--- config.mk ---
export PLATFORM = asap7
export DESIGN_NAME = bc_shared_reg_arb
export DESIGN_NICKNAME = d
export VERILOG_FILES = /design/src/rtl/bc_shared_reg_arb_pkg.sv /design/src/rtl/bc_rr_pick.sv /design/src/rtl/bc_shared_reg_arb.sv
export SDC_FILE = /design/constraint.sdc
export NUM_CORES = 1
export LEC_CHECK = 0
export BUFFER_PORTS_ARGS = -buffer_cell BUFx2_ASAP7_75t_R
export CAP_MARGIN = 20
export CORE_UTILIZATION = 49
export CORNER = TC
export CTS_CLUSTER_DIAMETER = 30
export DETAILED_ROUTE_END_ITERATION = 6
export HOLD_SLACK_MARGIN = 2.0
export MAX_ROUTING_LAYER = M5
export PLACE_DENSITY_LB_ADDON = 0.15
export SKIP_CTS_REPAIR_TIMING = 1
export SYNTH_ARGS = -nofsm -noshare
export SYNTH_HDL_FRONTEND = slang
export SYNTH_SLANG_ARGS = --single-unit
--- constraint.sdc ---
# times in ps, capacitances in fF
create_clock -name clk -period 500 [get_ports clk]
set_input_delay 100 -clock clk [delete_from_list [all_inputs] [get_ports clk]]
set_output_delay 100 -clock clk [all_outputs]
set_load 3 [all_outputs]
--- src/rtl/bc_shared_reg_arb_pkg.sv ---
`default_nettype none
// ============================================================================
//  Module   : bc_shared_reg_arb_pkg
//  Brief    : Shared types and width helpers for the shared-register arbiter.
//  Revision : 1.0  initial release
// ============================================================================
package bc_shared_reg_arb_pkg;

    // Arbiter mode: free round-robin, or a requester holding a burst lock.
    typedef enum logic [0:0] {
        ARB    = 1'b0,
        LOCKED = 1'b1
    } arbState_t;

    // Bits needed to index n requesters (at least one bit).
    function automatic int idxWidth(input int n);
        return (n > 1) ? $clog2(n) : 1;
    endfunction

    // Bits needed to count 0..m inclusive.
    function automatic int cntWidth(input int m);
        return (m > 0) ? $clog2(m + 1) : 1;
    endfunction

endpackage
`default_nettype wire

--- src/rtl/bc_rr_pick.sv ---
`default_nettype none
// ============================================================================
//  Module   : bc_rr_pick
//  Brief    : Combinational round-robin search: first set request bit at or
//             after a start index, wrapping from NUM_REQ-1 back to 0.
//  Revision : 1.0  initial release
// ============================================================================
module bc_rr_pick
    import bc_shared_reg_arb_pkg::*;
#(
    parameter int NUM_REQ = 4,
    parameter int IDXW    = idxWidth(NUM_REQ)
) (
    input  logic [NUM_REQ-1:0] iReq,
    input  logic [IDXW-1:0]    iStart,
    output logic [NUM_REQ-1:0] oOneHot,
    output logic [IDXW-1:0]    oIdx,
    output logic               oFound
);

    logic [2*NUM_REQ-1:0] w_dbl;
    logic [NUM_REQ-1:0]   w_rot;
    logic [IDXW-1:0]      w_ofs;
    logic [IDXW:0]        w_sum;

    // Rotate the request vector so iStart lands on bit 0, then take the lowest set offset.
    always_comb begin
        w_dbl = {iReq, iReq} >> iStart;
        w_rot = w_dbl[NUM_REQ-1:0];
        w_ofs = '0;
        for (int k = NUM_REQ - 1; k >= 0; k--) begin
            if (w_rot[k]) begin
                w_ofs = IDXW'(k);
            end
        end
    end

    // Map the offset back to an absolute index, wrapping past the last requester.
    always_comb begin
        w_sum = {1'b0, iStart} + {1'b0, w_ofs};
        if (w_sum >= (IDXW+1)'(NUM_REQ)) begin
            w_sum = w_sum - (IDXW+1)'(NUM_REQ);
        end
        oFound  = |iReq;
        oIdx    = w_sum[IDXW-1:0];
        oOneHot = oFound ? (NUM_REQ'(1) << oIdx) : '0;
    end

endmodule
`default_nettype wire

--- src/rtl/bc_shared_reg_arb.sv ---
`default_nettype none
// ============================================================================
//  Module   : bc_shared_reg_arb
//  Brief    : Shared register written by NUM_REQ requesters under round-robin
//             arbitration, with capped burst locking (MAX_HOLD writes).
//  Revision : 1.0  initial release
// ============================================================================
module bc_shared_reg_arb
    import bc_shared_reg_arb_pkg::*;
#(
    parameter int               NUM_REQ  = 4,
    parameter int               WIDTH    = 32,
    parameter logic [WIDTH-1:0] INI_DATA = '0,
    parameter int               MAX_HOLD = 4
) (
    input  logic                          clk,
    input  logic                          rst,
    input  logic [NUM_REQ-1:0]            iReq,
    input  logic [NUM_REQ-1:0]            iLock,
    input  logic [NUM_REQ-1:0][WIDTH-1:0] iDat,
    output logic [NUM_REQ-1:0]            oGnt,
    output logic [WIDTH-1:0]              oDat,
    output logic [$clog2(NUM_REQ)-1:0]    oOwner,
    output logic                          oValid
);

    localparam int                c_IDXW     = idxWidth(NUM_REQ);
    localparam int                c_CNTW     = cntWidth(MAX_HOLD);
    localparam logic [c_IDXW-1:0] c_LAST_IDX = c_IDXW'(NUM_REQ - 1);
    localparam logic [c_CNTW:0]   c_MAX_HOLD = (c_CNTW+1)'(MAX_HOLD);
    localparam bit                c_LOCK_EN  = (MAX_HOLD > 1);

    arbState_t           r_state;
    arbState_t           w_stateNxt;
    logic [c_IDXW-1:0]   r_ptr;
    logic [c_IDXW-1:0]   w_ptrNxt;
    logic [c_CNTW-1:0]   r_cnt;
    logic [c_CNTW-1:0]   w_cntNxt;
    logic [c_CNTW:0]     w_cntInc;
    logic [WIDTH-1:0]    r_dat;
    logic [c_IDXW-1:0]   r_owner;
    logic                r_valid;

    logic                w_hold;
    logic [c_IDXW-1:0]   w_start;
    logic [c_IDXW-1:0]   w_ownerInc;
    logic [c_IDXW-1:0]   w_pickInc;
    logic [NUM_REQ-1:0]  w_pickOneHot;
    logic [c_IDXW-1:0]   w_pickIdx;
    logic                w_pickFound;
    logic [NUM_REQ-1:0]  w_gnt;
    logic                w_wr;
    logic [c_IDXW-1:0]   w_wIdx;

    // While LOCKED the last writer is the lock owner, so r_owner doubles as the lock holder.
    assign w_hold     = (r_state == LOCKED) && iReq[r_owner] && iLock[r_owner];
    assign w_ownerInc = (r_owner == c_LAST_IDX) ? '0 : r_owner + c_IDXW'(1);
    assign w_pickInc  = (w_pickIdx == c_LAST_IDX) ? '0 : w_pickIdx + c_IDXW'(1);
    // A released lock searches from just past the owner so the owner is considered last.
    assign w_start    = (r_state == LOCKED) ? w_ownerInc : r_ptr;
    assign w_cntInc   = {1'b0, r_cnt} + (c_CNTW+1)'(1);

    bc_rr_pick #(
        .NUM_REQ (NUM_REQ),
        .IDXW    (c_IDXW)
    ) u_pick (
        .iReq    (iReq),
        .iStart  (w_start),
        .oOneHot (w_pickOneHot),
        .oIdx    (w_pickIdx),
        .oFound  (w_pickFound)
    );

    // Next-state, pointer/counter update and same-cycle grant decode.
    always_comb begin
        w_stateNxt = r_state;
        w_ptrNxt   = r_ptr;
        w_cntNxt   = r_cnt;
        w_gnt      = '0;
        w_wr       = 1'b0;
        w_wIdx     = w_pickIdx;
        if (w_hold) begin
            w_gnt  = NUM_REQ'(1) << r_owner;
            w_wr   = 1'b1;
            w_wIdx = r_owner;
            if (w_cntInc == c_MAX_HOLD) begin
                w_stateNxt = ARB;
                w_ptrNxt   = w_ownerInc;
                w_cntNxt   = '0;
            end else begin
                w_cntNxt   = w_cntInc[c_CNTW-1:0];
            end
        end else if (w_pickFound) begin
            w_gnt = w_pickOneHot;
            w_wr  = 1'b1;
            if (c_LOCK_EN && iLock[w_pickIdx]) begin
                // Pointer stays put during a tenure; it advances when the tenure ends.
                w_stateNxt = LOCKED;
                w_cntNxt   = c_CNTW'(1);
            end else begin
                w_stateNxt = ARB;
                w_ptrNxt   = w_pickInc;
                w_cntNxt   = '0;
            end
        end else if (r_state == LOCKED) begin
            // Owner let go and nobody else wants the register: end the tenure.
            w_stateNxt = ARB;
            w_ptrNxt   = w_ownerInc;
            w_cntNxt   = '0;
        end
        if (!rst) begin
            w_gnt = '0;
            w_wr  = 1'b0;
        end
    end

    // Arbiter state, pointer and tenure counter.
    always_ff @(posedge clk) begin
        if (!rst) begin
            r_state <= ARB;
            r_ptr   <= '0;
            r_cnt   <= '0;
        end else begin
            r_state <= w_stateNxt;
            r_ptr   <= w_ptrNxt;
            r_cnt   <= w_cntNxt;
        end
    end

    // Shared register: captures the granted requester's data on a completed write.
    always_ff @(posedge clk) begin
        if (!rst) begin
            r_dat   <= INI_DATA;
            r_owner <= '0;
            r_valid <= 1'b0;
        end else if (w_wr) begin
            r_dat   <= iDat[w_wIdx];
            r_owner <= w_wIdx;
            r_valid <= 1'b1;
        end
    end

    assign oGnt   = w_gnt;
    assign oDat   = r_dat;
    assign oOwner = r_owner;
    assign oValid = r_valid;

endmodule
`default_nettype wire

### Word-level counts from Yosys, hierarchy flattened

Index checks and enable logic that the tools add are counted.

* flip-flop bits (word level): 41
* bits in latches: 0
* memory bits (writable): 0
* memory bits (read-only): 0
* input bits: 138
* output and inout port bits: 39
* logic and storage cells: 64
* memories kept: 0

* $add $sub $neg: 5
* multipliers: 0
* div/mod/pow operators: 0
* $lt $le $gt $ge: 4
* equality and inequality tests: 5
* shift operators: 3
* mux-type cells: 36
* bitwise logic cells: 0
* reduce and logical (&&, ||, !) cells: 5

Operators with widths (number)
* binary-select mux 32 bit (select 2 bit): 1
* 2-to-1 mux 32 bit: 1
* 2-to-1 mux 2 bit: 13
* 2-to-1 mux 3 bit: 4
* 2-to-1 mux 4 bit: 3
* 2-to-1 mux 1 bit: 11
* less-than comparator 2 x 3 -> 1 bit (second input constant): 3
* left shift 1 x 2 -> 4 bit (first input constant): 2
* right shift 8 x 2 -> 4 bit: 1
* binary-select mux 1 bit (select 2 bit): 3
* adder 2 x 1 -> 2 bit (second input constant): 2
* adder 3 x 1 -> 4 bit (second input constant): 1
* == test 2 bit (second input constant): 2
* == test 4 x 3 -> 1 bit (second input constant): 1
* OR reduction 4 bit: 1
* adder 2 x 2 -> 3 bit: 1
* >= comparator 3 bit (second input constant): 1
* != test 3 bit (second input constant): 1
* nonzero test 3 bit: 1
* logical AND 1 bit: 2
* != test 2 x 1 -> 1 bit (second input constant): 1
* AND reduction 2 bit: 1
* subtractor 2 x 1 -> 2 bit (second input constant): 1

### Longest topological paths before layout

Gate-level depths: netlist of the first run.

* depth in word-level cells: 16
* mapped depth: 12
* gate-level depth less buffers: 8

### By module

From an unflattened synthesis of the first run, not the netlist that was laid out.

* cells, all modules: 389
* area, all modules: 44.936 um^2

Modules (own cells, without submodules)
* bc_shared_reg_arb: instances 1, cells an instance 353, area each 41.451 um^2, sequential area each 11.956 um^2
* bc_rr_pick: instances 1, cells an instance 36, area each 3.485 um^2, sequential area each 0.000 um^2

### Least setup slack after synthesis of the first run

No wires, ideal clock.

* path kind: input-to-output
* from: input iReq[1]
* to: output oGnt[3]
* data arrival time: 328.8 ps
* required time: 400.0 ps
* setup slack: 71.2 ps
* stages on the path: 10
* path buffers: 2
* cell sequence: BUFx6f > AND3x1 > AOI21x1 > OR3x1 > BUFx3 > AND2x2 > NAND2x1 > OR3x1 > OA21x2 > NOR2x1

* cells in the longest elaborated chain, start to end: 12
* elaborated cells between the ends (all ways): 18
* those cells by class: add/sub (2); order compare (1); shift (2); mux (10); reduce/logical (3)

RTL lines
* from (decl): RTL line bc_shared_reg_arb.sv:18 `input logic [NUM_REQ-1:0] iReq,`
* right shift 8 x 2 -> 4 bit: RTL line bc_rr_pick.sv:28 `w_dbl = {iReq, iReq} >> iStart;`
* 2-to-1 mux 2 bit (4 in a row): RTL line bc_rr_pick.sv:32 `if (w_rot[k]) begin`
* adder 2 x 2 -> 3 bit: RTL line bc_rr_pick.sv:40 `w_sum = {1'b0, iStart} + {1'b0, w_ofs};`
* >= comparator 3 bit or subtractor 2 x 1 -> 2 bit (tied branches): RTL line bc_rr_pick.sv:41, bc_rr_pick.sv:42
* 2-to-1 mux 2 bit: RTL line bc_rr_pick.sv:41 `if (w_sum >= (IDXW+1)'(NUM_REQ)) begin`
* left shift 1 x 2 -> 4 bit: RTL line bc_rr_pick.sv:46 `oOneHot = oFound ? (NUM_REQ'(1) << oIdx) : '0;`
* 2-to-1 mux 4 bit: RTL line bc_shared_reg_arb.sv:93 `end else if (w_pickFound) begin`
* 2-to-1 mux 4 bit (*): RTL line bc_shared_reg_arb.sv:82 `if (w_hold) begin`
* 2-to-1 mux 4 bit (*): RTL line bc_shared_reg_arb.sv:111 `if (!rst) begin`
* to (decl): RTL line bc_shared_reg_arb.sv:21 `output logic [NUM_REQ-1:0] oGnt,`

Every way passes the cells marked *; elsewhere a longest branch is shown, timed or not. The select of a mux whose other input is x is not followed.

### Worst setup path in the final report of the first run

* from: register r_owner[1], in the netlist oOwner[1]
* to: output oGnt[2]

* cells in the longest elaborated chain, start to end: 15
* elaborated cells between the ends (all ways): 24
* those cells by class: add/sub (3); order compare (1); eq/ne (1); shift (3); mux (14); reduce/logical (2)

RTL lines
* from (decl): RTL line bc_shared_reg_arb.sv:41 `logic [c_IDXW-1:0] r_owner;`
* from (signal assigned): RTL line bc_shared_reg_arb.sv:138 `r_owner <= w_wIdx;`
* adder 2 x 1 -> 2 bit or == test 2 bit (tied branches): RTL line bc_shared_reg_arb.sv:57 `assign w_ownerInc = (r_owner == c_LAST_IDX) ? '0 : r_owner + c_IDXW'(1);`
* 2-to-1 mux 2 bit: RTL line bc_shared_reg_arb.sv:57
* 2-to-1 mux 2 bit
* right shift 8 x 2 -> 4 bit: RTL line bc_rr_pick.sv:28
* 2-to-1 mux 2 bit (4 in a row): RTL line bc_rr_pick.sv:32
* adder 2 x 2 -> 3 bit: RTL line bc_rr_pick.sv:40
* >= comparator 3 bit or subtractor 2 x 1 -> 2 bit (tied branches): RTL line bc_rr_pick.sv:41, bc_rr_pick.sv:42
* 2-to-1 mux 2 bit: RTL line bc_rr_pick.sv:41
* left shift 1 x 2 -> 4 bit: RTL line bc_rr_pick.sv:46
* 2-to-1 mux 4 bit: RTL line bc_shared_reg_arb.sv:93
* 2-to-1 mux 4 bit (*): RTL line bc_shared_reg_arb.sv:82
* 2-to-1 mux 4 bit (*): RTL line bc_shared_reg_arb.sv:111

Marked as above.

==> results of run 1 <==
## sequential cells by signal, summed over array words and instances, names as in the netlist
name     flops
oDat        32
r_ptr        2
oValid       1
oOwner       2
r_state      1
r_cnt        3
## final cells by class
| cell class | instances | area (um^2) |
|---|---|---|
| timing repair buffer | 192 | 14.5 |
| sequential | 41 | 12.0 |
| multi-input combinational | 310 | 32.4 |
| tap | 72 | 2.10 |
| clock buffer | 6 | 0.569 |
| inverter | 49 | 2.16 |
| fill | 592 | 33.3 |
| clock inverter | 1 | 0.0729 |
## worst max path at each step
stage                   end  depth (start not counted)
detailed placement  oGnt[2]                         10
finish              oGnt[2]                          9
floorplan           oGnt[3]                         10
global placement    oGnt[2]                         10
CTS                 oGnt[2]                          9
global route        oGnt[2]                          9
## layer usage
metal / up-vias / track usage / routed length [um]
M1: 1824 / - / -
M6: 0 / - / 0
M4: 95 / 0.0304 / 147
M5: 0 / 0.0421 / 94
M2: 2367 / 0.246 / 476
M3: 355 / 0.206 / 578
M7: - / - / 0
## critical path: cells and delay by family, from the launching register on
| kind | cells | cell delay (ps) |
|---|---|---|
| compound gates | 4 | 114 |
| xor+xnor | 1 | 50 |
| buf+inv | 1 | 23 |
| flops | 1 | 80 |
| simple gates | 3 | 69 |
## power by group through the flow
| stage | registers (mW) | logic, mW | clock network [mW] |
|---|---|---|---|
| floorplan | 0.176 | 0.516 | 0 |
| global placement | 0.182 | 0.583 | 0 |
| detailed placement | 0.182 | 0.586 | 0 |
| CTS | 0.177 | 0.589 | 0.0524 |
| global route | 0.178 | 0.630 | 0.0547 |
| finish | 0.176 | 0.601 | 0.0518 |
## layout by cell type, fill, tap and decap left out, drive strengths merged
| cell | instances |
|---|---|
| XOR2 | 1 |
| NAND2 | 74 |
| AOI211 | 3 |
| AO211 | 2 |
| AO31 | 2 |
| AND2 | 47 |
| DFFHQN | 41 |
| OR2 | 1 |
| OA21 | 14 |
| BUF | 198 |
| AOI21 | 36 |
| AO221 | 35 |
| OAI21 | 6 |
| OR3 | 13 |
| AO21 | 39 |
| AND3 | 17 |
| INV | 50 |
| NOR2 | 6 |
| AOI221 | 1 |
| OA31 | 2 |
| OA211 | 7 |
| AO32 | 4 |
## logic make-up (layout without fill, tap and decap cells)
family          Yosys count  count (layout)  share of synthesized area
flops                    41              41                      0.243
compound gates          151             151                      0.370
xor+xnor                  1               1                    0.00326
simple gates            158             158                      0.282
buf+inv                  79             248                      0.102
## per-stage QoR
step / TNS [ps] / total power [mW] / hold WS [ps] / instance area, um^2 / std cells
floorplan: 0 / 0.692 / 58.7 / 49.3 / 430
global placement: 0 / 0.765 / 62.1 / 62.5 / 658
detailed placement: 0 / 0.769 / 62.5 / 62.5 / 658
CTS: -20.2 / 0.818 / 61.3 / 63.1 / 665
global route: -0.729 / 0.862 / 61.7 / 63.8 / 671
finish: 0 / 0.829 / 61.0 / 63.8 / 671
==> reports/results.txt, run 1 <==
Drt total wl = 1.30 mm
Pwr Density = 13000 nW/um^2
IO Pins = 177
Hold Crit Depth = 1
Critical path type = flop to output pin
Vias in the first global route = 4424
Cell area after synthesis = 49.3 um^2
Pin count of the biggest net entering global routing = 33
Clock slew at reported path FFs = 38 ps
Initial Util = 0.507
CP Launch Point = oOwner[1]
First-pass GRT wire length = 2.10 mm
GRT Overall Usage = 0.140
Syn. warnings = 1
DR iter-0 viols = 115
Fraction of layout cells with a size suffix above 1 = 0.472
DP Worst Slack = 46.0 ps
Share of the synthesized area in the top cell type = 0.243
Switching share of power = 0.462
Primary FF master, synth = DFFHQNx1
Skew final = 4.98 ps
Latest clock arrival within the worst-skew pair = 55 ps
CP arrival = 391 ps
Port-buffer cells = 176
Hold_sp = r_cnt[2]
Setup WS post-layout = 8.53 ps
Count leader, synth = NAND2x1
Synthesized Nets = 568
Crit path top cell by count = AND2x2
Max Freq = 2.03 GHz
Post-synth top area cell = DFFHQNx1
Tcrit/Tclk final = 0.983
Ys async rst share = 0
Comb power frac = 0.725
Leak = 51.8 nW
Syn Inst Count = 430
Synth top area cells = DFFHQNx1 24%, NAND2x1 13%, AO221x1 10%, AOI21x1 8.5%, AND2x2 8.3%
Final min period = 491 ps
Sinks on Clock Net = 41
Max VDD drop = 4.33 mV
DR WL/cell = 1.93 um
Core ar. = 97.1 um^2
Yosys reg bits = 41
Nets = 737
Slew @ Worst Pin = 98.4 ps
TritonCTS Buffers = 5
Clock root buffer = BUFx2
Slowest cell on crit path = DFFHQNx2
Hold path endpoint = r_cnt[2]
CTS H-tree depth = 2
Routability Congestion = 0.582
CP peak stage delay = 80 ps
Outcome = complete, no violations
Detailed placement HPWL = 1.03 mm
Sequential share of power = 0.212
Routed Antenna Nets = 0
Final Hold Fails = 0
Clock Power Share = 0.063
Relative slew slack = 0.693
Netlist cell types = 28
# Max-Cap Violations = 0
Row count = 36
R2r setup slk = 77 ps
Top post-synthesis cells by count = 73 x NAND2x1, 48 x INVx1, 47 x AND2x2
Seq/Total Area, Yosys = 0.243
Die Wd = 12.0 um
Crit end category = output pin
Pre-Repair DR Iteration Count = 4
Die extent in y = 12.0 um
Crit start category = flop
Unrepaired setup endpoints after global routing = yes
Area delta synth->final = 29.5%
Mapped Avg Cell Area = 0.115 um^2
Clock Path Buffers = 2
CP Max Fanout = 6
Total inserted antenna cells = 0
CP cell instances = XOR2x2 -> OA211x2 -> OAI21x1 -> AO221x2 -> NAND2x2 -> AND2x2 -> AO32x1 -> AND2x2 -> BUFx2
Switching power = 383 uW
Vias per cell = 6.92
FF-to-FF path depth = 12
GRT overflow = 0
Number of max-slew violations in the final report = 0
CTS tree = done
Vias = 4641
Reg2reg end = oDat[12]
CP Data Required Time = 400 ps
Pint = 446 uW
Worst min-delay path class = flop to flop
Die ar. = 145 um^2
# setup viols final = 0
FF-to-FF Start = oOwner[1]
Final core occ = 0.657
Residual DRC = 0
No activity file was read; power rests on OpenSTA's default activity.
==> inputs of run 2 (changes only) <==
--- a/config.mk
+++ b/config.mk
@@ -7,7 +7,7 @@
 export LEC_CHECK = 0
 export BUFFER_PORTS_ARGS = -buffer_cell BUFx2_ASAP7_75t_R
 export CAP_MARGIN = 20
-export CORE_UTILIZATION = 49
+export CORE_UTILIZATION = 48
 export CORNER = TC
 export CTS_CLUSTER_DIAMETER = 30
 export DETAILED_ROUTE_END_ITERATION = 6
@@ -17,4 +17,6 @@
 export SKIP_CTS_REPAIR_TIMING = 1
 export SYNTH_ARGS = -nofsm -noshare
 export SYNTH_HDL_FRONTEND = slang
+export SYNTH_HIERARCHICAL = 1
+export SYNTH_MINIMUM_KEEP_SIZE = 0
 export SYNTH_SLANG_ARGS = --single-unit
==> reports/results.txt, run 2 <==
Netlist cell types = 34 (+21%)
CP peak stage delay = 79 ps (about the same)
Vias per cell = 7.27 (+5.2%)
Count leader, synth = AND3x1
Ys async rst share = 0 (unchanged)
Final-layout fill cell count = 580 (-2.0%)
Tcrit/Tclk final = 0.948 (-0.0352)
Family with the most delay on the worst path = buffers and inverters
Outcome = complete, no violations
DR WL/cell = 2.00 um (+3.3%)
Slowest cell on crit path = DFFHQNx1
Final min period = 474 ps (-17.6 ps)
Nets = 680 (-7.7%)
FF-to-FF path depth = 12 (unchanged)
First-pass GRT wire length = 1.91 mm (-8.8%)
Area of the multi-input gates = 27.1 um^2 (-16%)
Number of max-slew violations in the final report = 0 (unchanged)
Clock Path Buffers = 2 (unchanged)
Pre-Repair DR Iteration Count = 4 (unchanged)
Area post-placement = 57.2 um^2 (-8.5%)
Die Wd = 11.7 um (-2.9%)
Latest clock arrival within the worst-skew pair = 54 ps (about the same)
Crit end category = output pin
DP Worst Slack = 38.3 ps (-7.72 ps)
Total buffers and inverters traversed by the critical path = 4 (+3)
Max reg flops = 32 (unchanged)
Setup TNS = 0 ps (unchanged)
Syn Inst Count = 389 (-9.5%)
Clock slew at reported path FFs = 40 ps (+2 ps)
Cell area after synthesis = 44.9 um^2 (-8.8%)
R2r setup slk = 31 ps (-46 ps)
CP Data Required Time = 400 ps (about the same)
Top post-synthesis cells by count = 77 x AND3x1, 74 x AO21x1, 45 x INVx1
Row count = 35 (-2.8%)
Initial Util = 0.495 (-0.0126)
CTS H-tree depth = 2 (unchanged)
Synth top area cells = DFFHQNx1 27%, AND3x1 15%, AO21x1 14%, AO222x2 12%, INVx1 4.4%
Vias in the first global route = 4194 (-5.2%)
CP cell instances = INVx2 -> NOR2x2 -> AO21x1 -> BUFx3 -> INVx2 -> AO21x1 -> NAND2x1 -> AND3x1 -> AND3x1 -> OA21x2 -> BUFx2
Primary FF master, synth = DFFHQNx1
Setup WS post-layout = 26.1 ps (+17.6 ps)
Detailed placement HPWL = 929 um (-9.9%)
Share of the synthesized area in the top cell type = 0.266 (+0.0234)
Relative slew slack = 0.571 (-0.122)
Final Hold Fails = 0 (unchanged)
DR iter-0 viols = 134 (+17%)
Highest-count cells in the layout ignoring fill and taps = 182 x BUFx2, 77 x AND3x1, 74 x AO21x1, 45 x INVx1, 41 x DFFHQNx1
Yosys reg bits = 41 (unchanged)
Crit start category = flop
TritonCTS Buffers = 5 (unchanged)
# setup viols final = 0 (unchanged)
Leak = 48.4 nW (-6.7%)
Design Area, Final = 57.8 um^2 (-9.4%)
Worst min-delay path class = flop to flop
Total inserted antenna cells = 0 (unchanged)
Syn. warnings = 33 (+32)
CP arrival = 374 ps (-18 ps)
Pin count of the biggest net entering global routing = 64 (+94%)
Routability Congestion = 0.581 (-0.17%)
CP Max Fanout = 6 (unchanged)
Die ar. = 136 um^2 (-5.8%)
Residual DRC = 0 (unchanged)
Fraction of layout cells with a size suffix above 1 = 0.503 (+0.0303)
Max Freq = 2.11 GHz (+3.7%)
IO Pins = 177 (unchanged)
Port-buffer cells = 176 (unchanged)
Commonest non-fill, non-tap cell in the layout = BUFx2
Die extent in y = 11.7 um (-2.9%)
Slew @ Worst Pin = 137 ps (+38.9 ps)
Clock root buffer = BUFx2
Worst path depth = 11 (+2)
Vias = 4459 (-3.9%)
CTS tree = done
Critical path type = flop to output pin
Routed Antenna Nets = 0 (unchanged)
Seq/Total Area, Yosys = 0.266 (+0.0234)
Max VDD drop = 3.75 mV (-13%)
Drt total wl = 1.22 mm (-5.6%)
# Max-Cap Violations = 0 (unchanged)
GRT Overall Usage = 0.138 (-0.00184)
Post-synth top area cell = DFFHQNx1
GRT overflow = 0 (unchanged)
Sequential cell area = 12.0 um^2 (-0.24%)
Synthesized Nets = 527 (-7.2%)
Pwr Density = 12600 nW/um^2 (-2.9%)
Core ar. = 90.8 um^2 (-6.5%)
Area delta synth->final = 28.6%
Unrepaired setup endpoints after global routing = no
Skew final = 5.89 ps (+0.908 ps)
Mapped Avg Cell Area = 0.116 um^2 (+0.82%)
Hold Crit Depth = 2 (+1)
Sinks on Clock Net = 41 (unchanged)
## run 2: changes by cell type after synthesis, sizes merged, moves of 32 or more
cell,delta
NAND2,-61
AO21,+36
AND2,-37
AO221,-32
AND3,+60
AOI21,-34
## run 2: final timing paths
check | start | to
max | oOwner[0] | oGnt[3]
min | r_ptr[0] | r_ptr[0]
max reg2reg | oOwner[0] | oDat[4]
min reg2reg | r_ptr[0] | r_ptr[0]
## run 2: where the power goes
| part | internal, mW | total (mW) | switching [mW] |
|---|---|---|---|
| clock | 0.0166 | 0.0491 | 0.0325 |
| combinational | 0.254 | 0.506 | 0.252 |
| sequential | 0.159 | 0.174 | 0.0145 |
| total | 0.430 | 0.729 | 0.299 |
## run 2: cell families after synthesis
| kind of cell | synth area share |
|---|---|
| AO/OA/AOI/OAI | 0.376 |
| AND/OR/NAND/NOR | 0.219 |
| buffers and inverters | 0.131 |
| flip-flops | 0.266 |
| XOR/XNOR | 0.00714 |
## run 2: layout make-up
class	instances	share of cell area
multi-input cells	259	0.468
repair buffers	185	0.239
flip-flops and latches	41	0.207
inverters	50	0.0401
well taps	70	0.0353
clock buffers	7	0.00958
clock inverters	1	0.00126
## run 2: per-stage QoR
step	hold slack [ps]	power (mW)	std cells	util
after floorplan	63.6	0.631	389	-
after global placement	66.1	0.679	605	0.630
after detailed placement	66.1	0.684	605	0.630
after CTS	65.2	0.730	613	0.636
after global routing	68.6	0.757	613	0.636
final	64.7	0.729	613	0.636
## run 2: worst reg2reg max path, stage by stage (launching register included)
cell and delay (ps):
DFFHQNx1 78, INVx2 25, NOR2x2 16, AO21x1 34
BUFx3 31, INVx2 14, AOI22x1 11, OA211x2 46
AO221x2 68, NAND2x2 22, BUFx6f 43, AO21x1 46
AO222x2 26
## run 2: layer usage
metal / GRT usage / wire length [um] / part of all wire / up-vias
M1: - / - / - / 1733
M2: 0.239 / 446 / 0.36 / 2269
M3: 0.203 / 538 / 0.44 / 357
M4: 0.0242 / 136 / 0.11 / 100
M5: 0.0508 / 103 / 0.084 / 0
M6: - / 0 / 0 / 0
M7: - / 0 / 0 / -
==> inputs of run 3 (changes only) <==
--- a/config.mk
+++ b/config.mk
@@ -14,6 +14,7 @@
 export HOLD_SLACK_MARGIN = 2.0
 export MAX_ROUTING_LAYER = M5
 export PLACE_DENSITY_LB_ADDON = 0.15
+export REMOVE_ABC_BUFFERS = 1
 export SKIP_CTS_REPAIR_TIMING = 1
 export SYNTH_ARGS = -nofsm -noshare
 export SYNTH_HDL_FRONTEND = slang
==> reports/results.txt, run 3 (same netlist as run 2, synthesis figures left out) <==
Outcome = complete, no violations
Die extent in y = 11.7 um (unchanged)
Cells after DPL = 605 (unchanged)
Detailed placement HPWL = 955 um (+2.8%)
Clock slew at reported path FFs = 41 ps (about the same)
Leak = 48.8 nW (+0.90%)
Vias = 4381 (-1.7%)
Port-buffer cells = 176 (unchanged)
Max VDD drop = 3.89 mV (+3.9%)
GRT overflow = 0 (unchanged)
CP Launch Point = r_state
DR iter-0 viols = 111 (-17%)
Final min period = 482 ps (+7.65 ps)
FF-to-FF path depth = 10 (-2)
GRT Overall Usage = 0.142 (+0.00371)
Commonest non-fill, non-tap cell in the layout = BUFx2
Critical path type = flop to output pin
CTS H-tree depth = 2 (unchanged)
Pin count of the biggest net entering global routing = 67 (+4.7%)
Hold Crit Depth = 2 (unchanged)
CP Data Required Time = 400 ps (about the same)
Area delta synth->final = 29.3%
Nets = 683 (+0.44%)
Switching power = 303 uW (+1.4%)
Clock Path Buffers = 2 (unchanged)
# setup viols final = 0 (unchanged)
DP Worst Slack = 41.2 ps (+2.96 ps)
Row count = 35 (unchanged)
Finished Layout Cells = 616 (+0.49%)
Fraction of layout cells with a size suffix above 1 = 0.507 (+0.00456)
Relative slew slack = 0.579 (+0.00836)
Die ar. = 136 um^2 (unchanged)
Highest-count cells in the layout ignoring fill and taps = 182 x BUFx2, 77 x AND3x1, 74 x AO21x1, 45 x INVx1, 40 x DFFHQNx1
Comb power frac = 0.698 (+0.003)
M2 WL = 423 um (-5.2%)
First-pass GRT wire length = 1.94 mm (+1.6%)
Routability Congestion = 0.621 (+6.8%)
Unrepaired setup endpoints after global routing = no
Vias per cell = 7.11 (-2.2%)
Crit start category = flop
Tcrit/Tclk final = 0.963 (+0.0153)
Hold_sp = r_ptr[0]
Core ar. = 90.8 um^2 (unchanged)
Sinks on Clock Net = 41 (unchanged)
DR WL M3 = 540 um (+0.37%)
Routed Antenna Nets = 0 (unchanged)
Switching share of power = 0.411 (+0.000448)
Final Hold Fails = 0 (unchanged)
Number of max-slew violations in the final report = 0 (unchanged)
CP Max Fanout = 8 (+2)
CP arrival = 382 ps (+8 ps)
Crit end category = output pin
# Max-Cap Violations = 0 (unchanged)
Total inserted antenna cells = 0 (unchanged)
Pre-Repair DR Iteration Count = 4 (unchanged)
IO Pins = 177 (unchanged)
Residual DRC = 0 (unchanged)
Initial Util = 0.495 (unchanged)
Setup WS post-layout = 18.5 ps (-7.65 ps)
Sequential share of power = 0.235 (-0.003)
Vias in the first global route = 4380 (+4.4%)
Pwr Density = 12700 nW/um^2 (+0.76%)
DR WL/cell = 2.00 um (+0.16%)
Skew final = 6.52 ps (+0.630 ps)
Max reg flops = 32 (unchanged)
Worst min-delay path class = flop to flop
Clock root buffer = BUFx2
Pint = 435 uW (+1.2%)
Setup TNS = 0 ps (unchanged)
Latest clock arrival within the worst-skew pair = 57 ps (+3 ps)
Max Freq = 2.08 GHz (-1.6%)
M4 WL post-DR = 154 um (+13%)
Die Wd = 11.7 um (unchanged)
Clock Power Share = 0.067 (about the same)
CTS tree = done
FF-to-FF Start = r_state
Slew @ Worst Pin = 135 ps (-2.68 ps)
Drt total wl = 1.23 mm (+0.65%)
TritonCTS Buffers = 5 (unchanged)
Final core occ = 0.639 (+0.00305)
==> run 3: cell count changes in the layout (fill, tap and decap cells not counted), sizes merged <==
cell | previous run | this run
BUF | 192 | 195
==> run 3: routing by layer <==
metal / GRT usage / share of wire
M5: 0.0652 / 0.093
M7: - / 0
M3: 0.202 / 0.44
M4: 0.0535 / 0.13
M2: 0.217 / 0.34
M6: - / 0
==> run 3: critical path: stages (launching register included) <==
cell and delay (ps):
DFFHQNx1 87, NOR2x2 35, AO21x1 43, BUFx3 32, AO21x1 24, AOI21x1 12, OA21x2 23, AND3x1 23
OA21x2 21, BUFx2 23
==> run 3: power by group through the flow <==
stage                     clock network, mW  registers (mW)  logic (mW)
final                                0.0494           0.173       0.515
after detailed placement                  0           0.179       0.508
after CTS                            0.0496           0.174       0.509
after floorplan                           0           0.179       0.400
after global routing                 0.0527           0.175       0.538
after global placement                    0           0.179       0.502
==> run 3: final timing paths <==
| path | endpoint | slack (ps) |
|---|---|---|
| setup / recovery | oGnt[0] | 18 |
| hold reg to reg | r_ptr[0] | 66 |
| setup reg to reg | oDat[7] | 20 |
| hold / removal | r_ptr[0] | 66 |
==> run 3: stage by stage <==
stage	instance area, um^2	hold WS [ps]	total power [mW]
finish	58.1	66.0	0.738
global route	58.1	70.4	0.765
CTS	57.8	65.4	0.733
detailed placement	57.2	66.8	0.687
global placement	57.2	65.6	0.681
floorplan	41.3	63.6	0.579
==> run 3: cell type report <==
class,instances,area (um^2)
tap,70,2.04
inverter,50,2.32
clock buffer,7,0.554
fill,541,32.7
sequential,41,12.0
clock inverter,1,0.0729
timing repair buffer,188,14.1
multi-input combinational,259,27.1
